==> src/rtl/uart_tx_arbiter.sv <==
// uart_tx_arbiter: round-robin, frame-atomic sharing of one byte UART
// between two requesters. Optional forced release: UART_ARB_TIMEOUT_EN.
module uart_tx_arbiter #(
    parameter int TIMEOUT_CYCLES = 4800
) (
    input  logic       clk_48mhz,
    input  logic       reset_n,
    input  logic       req0_valid,
    input  logic [7:0] req0_data,
    input  logic       req0_last,
    output logic       req0_ready,
    input  logic       req1_valid,
    input  logic [7:0] req1_data,
    input  logic       req1_last,
    output logic       req1_ready,
    output logic [7:0] tx_data,
    output logic       tx_start,
    input  logic       tx_busy,
    output logic [1:0] grant,
    output logic       timeout
);

    typedef enum logic [1:0] {
        IDLE,
        LOAD,
        START,
        DRAIN
    } state_t;

    state_t     state;
    state_t     state_nxt;
    logic [1:0] grant_nxt;
    // 1 means requester 1 won last, so requester 0 has priority
    logic       last_winner;
    logic       last_winner_nxt;
    logic       last_q;
    logic       owner_valid;
    logic [7:0] owner_data;
    logic       owner_last;
    logic       accept;
    logic       force_release;

    assign owner_valid = (grant[0] & req0_valid) | (grant[1] & req1_valid);
    assign owner_data  = grant[1] ? req1_data : req0_data;
    assign owner_last  = grant[1] ? req1_last : req0_last;
    assign accept      = (state == LOAD) && owner_valid && !tx_busy;

    // state, ownership and the byte/last latch handed to the transmitter
    always_ff @(posedge clk_48mhz or negedge reset_n) begin
        if (!reset_n) begin
            state       <= IDLE;
            grant       <= 2'b00;
            last_winner <= 1'b1;
            tx_data     <= 8'h00;
            last_q      <= 1'b0;
        end else begin
            state       <= state_nxt;
            grant       <= grant_nxt;
            last_winner <= last_winner_nxt;
            if (accept) begin
                tx_data <= owner_data;
                last_q  <= owner_last;
            end
        end
    end

    // next state, arbitration and handshake outputs
    always_comb begin
        state_nxt       = state;
        grant_nxt       = grant;
        last_winner_nxt = last_winner;
        req0_ready      = 1'b0;
        req1_ready      = 1'b0;
        tx_start        = 1'b0;
        unique case (state)
            IDLE: begin
                if (req0_valid || req1_valid) begin
                    if (req0_valid && req1_valid) begin
                        grant_nxt = last_winner ? 2'b01 : 2'b10;
                    end else begin
                        grant_nxt = req0_valid ? 2'b01 : 2'b10;
                    end
                    state_nxt = LOAD;
                end
            end
            LOAD: begin
                req0_ready = grant[0] && !tx_busy;
                req1_ready = grant[1] && !tx_busy;
                if (accept) begin
                    state_nxt = START;
                    if (owner_last) begin
                        last_winner_nxt = grant[1];
                    end
                end else if (force_release) begin
                    state_nxt       = IDLE;
                    grant_nxt       = 2'b00;
                    last_winner_nxt = grant[1];
                end
            end
            START: begin
                tx_start  = 1'b1;
                state_nxt = DRAIN;
            end
            DRAIN: begin
                if (!tx_busy) begin
                    if (last_q) begin
                        state_nxt = IDLE;
                        grant_nxt = 2'b00;
                    end else begin
                        state_nxt = LOAD;
                    end
                end
            end
            default: begin
                state_nxt = IDLE;
            end
        endcase
    end

`ifdef UART_ARB_TIMEOUT_EN
    localparam int CW = $clog2(TIMEOUT_CYCLES + 1);

    logic [CW-1:0] idle_cnt;

    assign force_release = (state == LOAD) && !owner_valid &&
                           (idle_cnt == CW'(TIMEOUT_CYCLES - 1));

    // counts consecutive LOAD cycles in which the owner has nothing to send
    always_ff @(posedge clk_48mhz or negedge reset_n) begin
        if (!reset_n) begin
            idle_cnt <= '0;
        end else if (state != LOAD || owner_valid || force_release) begin
            idle_cnt <= '0;
        end else begin
            idle_cnt <= idle_cnt + CW'(1);
        end
    end

    // single-cycle pulse coinciding with the grant dropping to 00
    always_ff @(posedge clk_48mhz or negedge reset_n) begin
        if (!reset_n) begin
            timeout <= 1'b0;
        end else begin
            timeout <= force_release;
        end
    end
`else
    logic unused_timeout_cfg;

    assign unused_timeout_cfg = (TIMEOUT_CYCLES != 0);
    assign force_release      = 1'b0;
    assign timeout            = 1'b0;
`endif

endmodule

==> config.mk <==
export PLATFORM = ihp-sg13g2
export DESIGN_NAME = uart_tx_arbiter
export DESIGN_NICKNAME = d
export VERILOG_FILES = /design/src/rtl/uart_tx_arbiter.sv
export SDC_FILE = /design/constraint.sdc
export NUM_CORES = 1
export LEC_CHECK = 0
export CAP_MARGIN = 30
export CORE_MARGIN = 20
export CORE_UTILIZATION = 30
export CTS_CLUSTER_SIZE = 5
export DETAILED_ROUTE_END_ITERATION = 7
export DONT_BUFFER_PORTS = 1
export GPL_TIMING_DRIVEN = 1
export PLACE_DENSITY = 0.54
export SLEW_MARGIN = 40
export SYNTH_ARGS = -nofsm -noshare
export SYNTH_HDL_FRONTEND = slang
export SYNTH_SLANG_ARGS = --single-unit
export TNS_END_PERCENT = 5
==> constraint.sdc <==
create_clock -name clk_48mhz -period 0.8 [get_ports clk_48mhz]
set_input_delay 0.16 -clock clk_48mhz [delete_from_list [all_inputs] [get_ports clk_48mhz]]
set_output_delay 0.16 -clock clk_48mhz [all_outputs]
set_load 0.1 [all_outputs]
# [Yosys cells after proc, flatten, opt, wreduce, memory -nomap -nowiden]
# Index checks and enable logic that the tools add are counted.
[classes] n_eq_ne=7 mux=19 bitwise=3 n_reduce_logical=12
[op_table] op="2-bit two-way mux" count=9
[op_table] op="8-bit two-way mux" count=1
[op_table] op="2-bit inequality test, second input constant" count=4
[op_table] op="2-bit case mux with 4 select lines" count=1
[op_table] op="1-bit two-way mux" count=7
[op_table] op="3-bit AND reduction" count=2
[op_table] op="1-bit logical AND" count=5
[op_table] op="2-bit equality test, second input constant" count=2
[op_table] op="2-bit case mux with 2 select lines" count=1
[op_table] op="4-bit AND reduction" count=1
[op_table] op="1-bit AND" count=2
[op_table] op="2-bit by 1-bit equality test with 1-bit output, second input constant" count=1
[op_table] op="2-bit zero test" count=1
[op_table] op="2-bit nonzero test" count=1
[op_table] op="1-bit zero test" count=1
[op_table] op="1-bit logical OR" count=1
[op_table] op="1-bit OR" count=1
[totals] register_bits=14 out_inout_bits=14 word_cells=46

# [Longest topological paths before layout]
# Gate-level depths: netlist (run 1).
[depth] word_depth=6 ltp_mapped=5

# [Worst setup path after synthesis (run 1)]
# Ideal clock, no wire load.
[synth_path] kind="flip-flop to output port" start="register grant[1]" end="output req1_ready" arrival_time_ns=1.091 required_ns=0.640 slack_ns=-0.451 path_stages_with_launch=3 path_cell_list="dfrbpq_1 buf_1 and2_1"
[synth_between] elab_chain_cells=2
[synth_lines] element="from (decl)" line="19" source="output logic [1:0] grant,"
[synth_lines] element="from (signal assigned)" line="58" source="grant <= grant_nxt;"
[synth_lines] element="1-bit logical AND" line="88" source="req1_ready = grant[1] && !tx_busy;"
[synth_lines] element="1-bit two-way mux" line="75" source="unique case (state)"
[synth_lines] element="to (decl)" line="15" source="output logic req1_ready,"
# Every way passes these cells.

# [Worst setup path after layout (run 1)]
[layout_path] start="register state[0]" end="output req1_ready"
[layout_between] elab_chain_cells=2
[layout_lines] element="from (decl)" line="30" source="state_t state;"
[layout_lines] element="from (signal assigned)" line="57" source="state <= state_nxt;"
[layout_lines] element="2-bit by 1-bit equality test with 1-bit output" line="75"
[layout_lines] element="1-bit two-way mux" line="75"
# Every way passes these cells.

==> impl_metrics.yaml, run 1 <==
sta:
  min_period_ns: 0.8831
  postLayoutSetupSlackWorst_ns: -0.08305
  finalMaxSlewViolations: 0
  unrepaired_setup_endpoints_after_global_routing: "true"
  max_slew_headroom_pct: 91.39
  fin_skew_ns: 0.004372
  setup_viol_count_final: 10
  hold_viol_final: 0
  tightest_slew_ns: 0.2160
  maxClockFrequency_ghz: 1.132
  fanout_violations: 0
  fin_setup_tns_ns: -0.5417
  post-route-period-util_pct: 110.4
clock_tree:
  clock_sink_count: 14
  clock_slew_seen_by_the_registers_of_the_worst_setup_and_hold_paths_ns: 0.08
  clock_tree.buffer_depth: 2
  cts.root.buffer_cell: "sg13g2_buf_2"
  cts_tree: "done"
  insertion_delay_ns: 0.18
  cts-buffers-inserted: 3
  cts.htree.levels: 1
placement:
  place.port_buffers: 0
  place_ws_ns: -0.02990
  place.gp.congestion: 0.5153
  cell_area_reported_after_detailed_placement_mm2: 0.001600
  detailedPlacementHpwl_um: 2404
route:
  via_count: 646
  wl_metal2_um: 1796
  totalWireLength_um: 2975
  avg_wl_per_cell_um: 26.80
  total_iterations_of_the_first_detailed_routing_run: 4
  final_antenna_net_count: 0
  metal3_wl_post_dr_um: 1128
  detailroute.wirelength.metal4_um: 51
  vias_per_cell: 5.820
  initial_drc_count: 48
  drc: 0
critical_path:
  ff2ff_setup_slack_ns: -0.07
  timing.critical_path.slowest_cell_delay_ns: 0.21
  critical_path.max_fanout: 2
  worst_path_max_delay_cell: "sg13g2_dfrbpq_2"
  rr_startpoint: "state[0]$_DFFE_PN0P_"
  critical_path.reg2reg.endpoint: "tx_data[2]$_DFFE_PN0P_"
  startpoint_to_endpoint_class_of_the_critical_path: "flop to primary output"
  data_required_critical_path_ns: 0.64
  crit_arrival_ns: 0.72
  worst-r2r-cell-count: 7
  worstSetupStartpointType: "flop"
  crit_path_end_kind: "primary output"
  path_cells: "nand2b_2 -> nor2_2 -> and2_2 -> buf_16"
run_status:
  outcome: "finished, violations left"
  failed_checks: "setup timing"
floorplan:
  floorplan.core_area_mm2: 0.003977
  die_area_mm2: 0.01130
  dieWidth_um: 106.3
  top_level_ports: 37
  starting_utilization_of_the_core_area_pct: 33.17
  num_tap_cells: 0
  std_cell_rows: 16
  chipHeight_um: 106.3
final_layout:
  sequential_cell_area_um2: 693.1
  design_area_mm2: 0.001774
  layout_commonest_cell: "sg13g2_a21oi_1"
  antenna_cells_inserted: 0
  layout.nets: 135
  total_area_of_multi_input_combinational_cells_um2: 573.4
  layout-drive-gt1-share_pct: 30.63
  layout-area-overhead-vs-synth_pct: 34.53
  final_cell_mix: "20 x sg13g2_a21oi_1, 11 x sg13g2_buf_2, 10 x sg13g2_dfrbpq_1"
  fillers: 238
grt:
  globalRoute.totalOverflow: 0
  first_global_vias: 713
  grt_pass1_wl_um: 4572
  initial_antenna_violation_count: 0
  grt_max_degree: 15
  grt.total_usage_pct: 3.884
synth:
  synth.net_count: 108
  synthXorXnorAreaFrac_pct: 0
  synth_area_per_cell_um2: 15.52
  ys_seq_area_share_pct: 52.00
  netlist-cell-type-count: 20
  combinational_family_with_the_most_area_after_synthesis: "simple AND/OR/NAND/NOR gates"
  synth_compound_area_share_pct: 20.35
  synth_cells: 85
  yosys_register_bits: 14
  syn-cell-area_mm2: 0.001319
  synth_simple_gate_area_share_pct: 22.42
  yosys_warnings: 1
  muxShareOfSynthArea_pct: 0
pwr:
  vdd_drop_max_mv: 8.960
  totalPowerFinal_mw: 4.101
  leakage_nw: 152.1
  power_dens_cells_mw_per_mm2: 2311
worst_hold_path:
  hold_class: "input pin to async pin"
run:
  drv_cap: 0
cell families (layout without fill, tap and decap cells):
family,count (synthesis),count (layout)
and+or+nand+nor,34,34
AOI/OAI and AO/OA,28,28
DFF,14,14
buffers and inverters,8,34
other,1,1
worst max-delay path by stage:
stage | from | end | slack, ns | cells past startpoint
4_1_cts | state[0]$_DFFE_PN0P_ | req1_ready | -0.1 | 4
3_3_place_gp | tx_busy | tx_data[5]$_DFFE_PN0P_ | -0.005 | 6
6_report | state[0]$_DFFE_PN0P_ | req1_ready | -0.08 | 4
2_1_floorplan | grant[0]$_DFFE_PN0P_ | last_winner$_DFFE_PN1P_ | -0.17 | 5
3_5_place_dp | tx_busy | tx_data[2]$_DFFE_PN0P_ | -0.03 | 6
5_1_grt | state[0]$_DFFE_PN0P_ | req1_ready | -0.16 | 4
where the power goes:
part | internal, mW | switching, mW | total (mW)
Clock | 0.0895 | 0.140 | 0.229
Sequential | 1.39 | 0.133 | 1.53
Combinational | 0.865 | 1.48 | 2.34
sequential cells by signal, summed over array words and instances (netlist names):
| signal | count |
|---|---|
| grant | 2 |
| last_q | 1 |
| last_winner | 1 |
| state | 2 |
| tx_data | 8 |
layer usage:
layer	share of wire, %	global-route usage [%]	up-vias
Metal3	38	5.234	9
Metal4	1.7	0.1318	0
Metal2	60	10.94	290
Metal1	-	-	347
Metal5	0	0	-
synth_stat cells:
library cell     count  area, um^2
sg13g2_a21o_1        2       25.40
sg13g2_a21oi_1      20       181.4
sg13g2_a22oi_1       4       43.39
sg13g2_and2_1        2       18.14
sg13g2_buf_1         3       21.77
sg13g2_buf_2         1       9.072
sg13g2_buf_4         1       14.52
sg13g2_dfrbpq_1     14       685.8
sg13g2_inv_1         3       16.33
sg13g2_nand2_1       4       29.03
sg13g2_nand2b_1      3       27.22
sg13g2_nand2b_2      1       14.52
sg13g2_nand3_1       1       9.072
sg13g2_nor2_1       10       72.58
sg13g2_nor2b_1      10       90.72
sg13g2_nor3_1        1       9.072
sg13g2_nor3_2        1       16.33
sg13g2_o21ai_1       2       18.14
sg13g2_or2_1         1       9.072
sg13g2_tielo         1       7.258
repair_timing:
item / 4_1_cts / 5_1_grt
gates resized for setup: 10 / 7
setup buffers: 2 / 0
hold buffers: 0 / 0
endpoints found under the setup margin: 11 / 23
pin swaps: 4 / 2
through the flow:
stage	hold WS, ns	cells	utilization [%]
after floorplan	0.2570	85	-
after global placement	0.2675	105	40.24
after detailed placement	0.2669	105	40.24
after CTS	0.07388	111	43.75
after global routing	0.06302	111	44.62
final	0.07315	111	44.62
cell type report:
type	instances	area share [%]
clock buffer	4	1.943
inverter	3	0.9202
multi-input combinational	62	32.31
sequential	14	39.06
tie	1	0.4090
timing repair buffer	27	25.36
worst max-delay path: cells and delay by family, from the launching register on:
kind	cells	cell delay [ns]
AND/OR/NAND/NOR	3	0.24
flip-flops	1	0.21
buffers and inverters	1	0.09
Note: power is estimated with default switching activity, not from simulation.
==> inputs of run 2 (changes only) <==
- SETUP_SLACK_MARGIN: default -> 0.2
==> run 2 against run 1 <==
  * The run still ends with setup timing unresolved
  * Fmax shrank 0.98%
  * Flip-flop and latch count is the same
  * Via count shrank 2.5%
  * Power grew 0.85%
  * Sequential power is essentially flat
  * Utilization grew 0.64 points
  * Critical endpoint unchanged
==> impl_metrics.yaml, run 2 (same netlist as run 1, synthesis figures left out) <==
sta:
  fanout_violations: 0
  hold_viol_final: 0
  min_period_ns: 0.8918
  post-route-period-util_pct: 111.5
  maxClockFrequency_ghz: 1.121
  tightest_slew_ns: 0.1423
  fin_setup_tns_ns: -0.7560
  fin_skew_ns: 0.0002591
  postLayoutSetupSlackWorst_ns: -0.09179
  setup_viol_count_final: 12
  unrepaired_setup_endpoints_after_global_routing: "true"
  max_slew_headroom_pct: 94.33
  finalMaxSlewViolations: 0
final_layout:
  layout_commonest_cell: "sg13g2_a21oi_1"
  largest_registers_in_the_final_layout: "tx_data x8, grant x2, state x2"
  layout-drive-gt1-share_pct: 28.83
  layout.nets: 135
  registers.top_by_ff_count: "tx_data"
  layout-area-overhead-vs-synth_pct: 36.45
  largest_register_ffs: 8
  final_design_utilization_pct: 45.26
  antenna_cells_inserted: 0
  final_cell_mix: "19 x sg13g2_a21oi_1, 10 x sg13g2_buf_1, 9 x sg13g2_nor2b_1, 9 x sg13g2_nor2_1, 9 x sg13g2_dfrbpq_1"
floorplan:
  floorplan.core_area_mm2: 0.003977
  starting_utilization_of_the_core_area_pct: 33.17
  num_tap_cells: 0
  dieWidth_um: 106.3
  chipHeight_um: 106.3
  std_cell_rows: 16
  die_area_mm2: 0.01130
  top_level_ports: 37
grt:
  first_global_vias: 686
  initial_antenna_violation_count: 0
  grt_pass1_wl_um: 4492
  grt.total_usage_pct: 3.902
  grt_max_degree: 15
  globalRoute.totalOverflow: 0
critical_path:
  data_required_critical_path_ns: 0.64
  critical_path.max_fanout: 2
  crit_arrival_ns: 0.73
  worst-r2r-cell-count: 7
  ff2ff_setup_slack_ns: -0.07
  worst_path_max_delay_cell: "sg13g2_dfrbpq_2"
  timing.critical_path.slowest_cell_delay_ns: 0.21
  path_cells: "nand2b_2 -> nor2_2 -> and2_2 -> buf_16"
  critical_path.reg2reg.endpoint: "tx_data[3]$_DFFE_PN0P_"
  startpoint_to_endpoint_class_of_the_critical_path: "flop to primary output"
  worstSetupStartpointType: "flop"
  rr_startpoint: "state[0]$_DFFE_PN0P_"
  crit_path_end: "req1_ready"
  crit_path_end_kind: "primary output"
  worst_setup_path_startpoint: "state[0]$_DFFE_PN0P_"
route:
  detailroute.wirelength.metal4_um: 13
  totalWireLength_um: 2960
  wl_metal2_um: 1672
  drc: 0
  initial_drc_count: 28
  avg_wl_per_cell_um: 26.67
  via_count: 630
  total_iterations_of_the_first_detailed_routing_run: 2
  vias_per_cell: 5.676
  metal3_wl_post_dr_um: 1273
  final_antenna_net_count: 0
placement:
  place.gp.congestion: 0.5230
  detailedPlacementHpwl_um: 2435
  place.port_buffers: 0
  place_ws_ns: -0.01126
clock_tree:
  cts-buffers-inserted: 3
  cts.htree.levels: 1
  cts_tree: "done"
  clock_slew_seen_by_the_registers_of_the_worst_setup_and_hold_paths_ns: 0.08
  clock_sink_count: 14
  post_cts_hold_buffer_count: 0
  clock_tree.buffer_depth: 2
  cts.root.buffer_cell: "sg13g2_buf_2"
  insertion_delay_ns: 0.17
pwr:
  leakage_nw: 147.7
  vdd_drop_max_mv: 5.783
  power_dens_cells_mw_per_mm2: 2298
run_status:
  outcome: "finished, violations left"
  failed_checks: "setup timing"
worst_hold_path:
  hold_class: "input pin to async pin"
run:
  drv_cap: 0
-- run 2: changes by cell type in the layout (fill, tap and decap cells not counted) --
cell             delta
sg13g2_a21oi_1      -1
sg13g2_a21oi_2      +1
sg13g2_buf_1        +4
sg13g2_buf_2        -7
sg13g2_buf_4        +2
sg13g2_buf_8        +1
sg13g2_dfrbpq_1     -1
sg13g2_dfrbpq_2     +1
-- run 2: worst min-delay path by stage --
| stage | to | slack (ns) | cells past startpoint |
|---|---|---|---|
| after floorplan | last_q$_DFFE_PN0P_ | 0.26 | 0 |
| after global placement | state[0]$_DFFE_PN0P_ | 0.27 | 0 |
| after detailed placement | state[0]$_DFFE_PN0P_ | 0.27 | 0 |
| after CTS | state[0]$_DFFE_PN0P_ | 0.08 | 0 |
| after global routing | state[0]$_DFFE_PN0P_ | 0.05 | 0 |
| final | state[0]$_DFFE_PN0P_ | 0.08 | 0 |
-- run 2: final cells by class --
| cell class | instances | area, um^2 |
|---|---|---|
| clock buffers | 4 | 34.47 |
| fillers | 256 | 2177 |
| inverters | 3 | 16.33 |
| multi-input cells | 62 | 578.8 |
| flip-flops and latches | 14 | 694.9 |
| tie cells | 1 | 7.258 |
| repair buffers | 27 | 468.1 |
-- run 2: report_power, final --
part / internal (mW) / switching [mW]
Combinational: 0.888 / 1.46
Clock: 0.0896 / 0.143
Sequential: 1.40 / 0.154
-- run 2: through the flow --
step | power, mW | hold slack [ns] | instances | cell area [um^2]
final | 4.136 | 0.07537 | 111 | 1800
after global placement | 3.609 | 0.2662 | 106 | 1628
after CTS | 3.987 | 0.07546 | 111 | 1718
after detailed placement | 3.636 | 0.2682 | 106 | 1628
after floorplan | 3.013 | 0.2570 | 85 | 1339
after global routing | 4.343 | 0.05103 | 111 | 1800
-- run 2: what timing repair did --
action                                  4_1_cts  5_1_grt
resized for setup                             7       12
pin swaps                                     4        3
gates cloned                                  0        0
setup buffers                                 1        0
endpoints found under the setup margin       27       27
endpoints found under the hold margin         0        0
-- run 2: metal layers --
| layer | vias up | part of all wire (%) | track usage [%] |
|---|---|---|---|
| Metal1 | 349 | - | - |
| Metal2 | 279 | 56 | 10.50 |
| Metal3 | 2 | 43 | 5.727 |
| Metal4 | 0 | 0.44 | 0 |
| Metal5 | - | 0 | 0 |
-- run 2: critical path: cells and delay by family, from the launching register on --
kind / cells / cell delay [ns]
AND/OR/NAND/NOR: 3 / 0.25
flip-flops: 1 / 0.21
buffers and inverters: 1 / 0.09
==> inputs of run 3 (changes only) <==
- CORE_AREA: default -> 20 20 83 86
- CORE_MARGIN: 20 -> default
- CORE_UTILIZATION: 30 -> default
- DIE_AREA: default -> 0 0 103 106
- PLACE_DENSITY: 0.54 -> 0.57
- clock period: 0.8 -> 1.1 ns (I/O delays scaled with it)
==> run 3 against run 2 <==
  * The flow now finishes without violations
  * Highest routed layer unchanged
  * Clock-buffer cell count did not move
  * Global-route usage fell by 0.078 points
  * Combinational power fell by 40%
  * Worst setup slack improved by 0.26 ns
  * Routed wire length fell by 3.4%
  * Die area fell by 3.4%
  * Clock power fell by 28%
  * Final area fell by 12%
==> impl_metrics.yaml, run 3 (same netlist as run 1, synthesis figures left out) <==
final_layout:
  layout-area-overhead-vs-synth_pct: 20.36
  antenna_cells_inserted: 0
  largest_register_ffs: 8
  final_cell_mix: "20 x sg13g2_a21oi_1, 17 x sg13g2_buf_2, 10 x sg13g2_dfrbpq_1"
  layout.nets: 131
  largest_registers_in_the_final_layout: "tx_data x8, grant x2, state x2"
  layout-drive-gt1-share_pct: 27.10
  registers.top_by_ff_count: "tx_data"
  layout_commonest_cell: "sg13g2_a21oi_1"
sta:
  min_period_ns: 0.9356
  fanout_violations: 0
  unrepaired_setup_endpoints_after_global_routing: "true"
  hold_ws_ns: 0.1306
  tightest_slew_ns: 0.2191
  setup_viol_count_final: 0
  max_slew_headroom_pct: 91.26
  post-route-period-util_pct: 85.05
  maxClockFrequency_ghz: 1.069
  finalMaxSlewViolations: 0
  fin_setup_tns_ns: 0
  fin_skew_ns: 0.007788
  hold_viol_final: 0
floorplan:
  dieWidth_um: 103
  std_cell_rows: 16
  chipHeight_um: 106
  floorplan.core_area_mm2: 0.003774
  top_level_ports: 37
  starting_utilization_of_the_core_area_pct: 34.95
  die_area_mm2: 0.01092
  num_tap_cells: 0
route:
  vias_per_cell: 5.748
  drc: 0
  avg_wl_per_cell_um: 26.73
  via_count: 615
  totalWireLength_um: 2860
  total_iterations_of_the_first_detailed_routing_run: 4
  initial_drc_count: 58
  final_antenna_net_count: 0
grt:
  grt_pass1_wl_um: 4449
  initial_antenna_violation_count: 0
  first_global_vias: 655
  globalRoute.totalOverflow: 0
  grt.total_usage_pct: 3.824
  grt_max_degree: 15
clock_tree:
  cts.root.buffer_cell: "sg13g2_buf_2"
  post_cts_hold_buffer_count: 0
  clock_tree.buffer_depth: 2
  clock_sink_count: 14
  cts_tree: "done"
  cts.htree.levels: 1
  cts-buffers-inserted: 3
  insertion_delay_ns: 0.18
  clock_slew_seen_by_the_registers_of_the_worst_setup_and_hold_paths_ns: 0.08
critical_path:
  path_cells: "nand2b_2 -> nor2_2 -> and2_2 -> buf_16"
  crit_path_end_kind: "primary output"
  path_buf_inv: 1
  startpoint_to_endpoint_class_of_the_critical_path: "flop to primary output"
  timing.critical_path.slowest_cell_delay_ns: 0.21
  worstSetupStartpointType: "flop"
  critical_path.max_fanout: 2
  data_required_critical_path_ns: 0.88
  cpLargestDelayFamily: "simple AND/OR/NAND/NOR gates"
  worst_path_max_delay_cell: "sg13g2_dfrbpq_2"
  crit_arrival_ns: 0.72
pwr:
  switching_power_mw: 1.231
  leakage_nw: 141.6
  combPwrFrac_pct: 52.3
  vdd_drop_max_mv: 9.938
  power_report.internal_total_mw: 1.465
  power_dens_cells_mw_per_mm2: 1698
  pwr-share-seq_pct: 41.5
  power.switching_fraction_pct: 45.66
  power.clock.fraction_pct: 6.2
run:
  drv_cap: 0
placement:
  place.gp.congestion: 0.5400
  place.port_buffers: 0
  detailedPlacementHpwl_um: 2333
worst_hold_path:
  hold_class: "input pin to async pin"
run_status:
  outcome: "finished clean"
## run 3: changes by cell type in the layout (fill, tap and decap cells not counted)
cell / before / now
sg13g2_buf_16: 3 / 1
sg13g2_buf_4: 8 / 0
sg13g2_buf_8: 6 / 2
sg13g2_a21oi_2: 1 / 0
sg13g2_dfrbpq_2: 5 / 4
sg13g2_a21oi_1: 19 / 20
sg13g2_buf_1: 10 / 7
sg13g2_dfrbpq_1: 9 / 10
sg13g2_buf_2: 4 / 17
## run 3: repair_timing
item                                    in CTS  in global routing
endpoints found under the setup margin      11                 15
setup buffers                                2                  0
pin swaps                                    1                  0
gates cloned                                 0                  0
resized for setup                            4                  4
## run 3: routing by layer
layer	routed length, um	GRT usage [%]
Metal2	1375	8.460
Metal3	1481	7.011
Metal4	3	0
Metal5	0	0
## run 3: final cells by class
class,instances,area [um^2]
clock buffers,4,34.47
fillers,254,2186
inverters,3,16.33
multi-input cells,62,573.4
flip-flops and latches,14,693.1
tie cells,1,7.258
repair buffers,23,263.1
## run 3: metrics by stage
step | worst slack [ns] | power, mW | area [um^2] | instances | util, %
floorplan | 0.07345 | 2.178 | 1328 | 85 | -
global placement | 0.2021 | 2.500 | 1515 | 101 | 40.14
detailed placement | 0.1639 | 2.516 | 1515 | 101 | 40.14
CTS | 0.1572 | 2.703 | 1580 | 107 | 41.88
global route | 0.1082 | 2.839 | 1588 | 107 | 42.07
finish | 0.1644 | 2.696 | 1588 | 107 | 42.07
## run 3: worst paths after layout
check | slack [ns] | from | to | cells after the start
max reg2reg | 0.19 | state[0]$_DFFE_PN0P_ | last_winner$_DFFE_PN1P_ | 6
min reg2reg | 0.31 | tx_data[7]$_DFFE_PN0P_ | tx_data[7]$_DFFE_PN0P_ | 2
max in group asynchronous | 0.94 | reset_n | last_winner$_DFFE_PN1P_ | 0
min | 0.13 | reset_n | tx_data[5]$_DFFE_PN0P_ | 0
min in group clk_48mhz | 0.15 | req0_last | last_winner$_DFFE_PN1P_ | 2
max | 0.16 | state[0]$_DFFE_PN0P_ | req1_ready | 4
## run 3: power by group through the flow
stage | combinational, mW | clock (mW) | sequential [mW]
3_5_place_dp | 1.38 | 0 | 1.14
3_3_place_gp | 1.36 | 0 | 1.14
2_1_floorplan | 0.465 | 0 | 1.71
5_1_grt | 1.50 | 0.189 | 1.15
6_report | 1.41 | 0.167 | 1.12
4_1_cts | 1.41 | 0.174 | 1.12
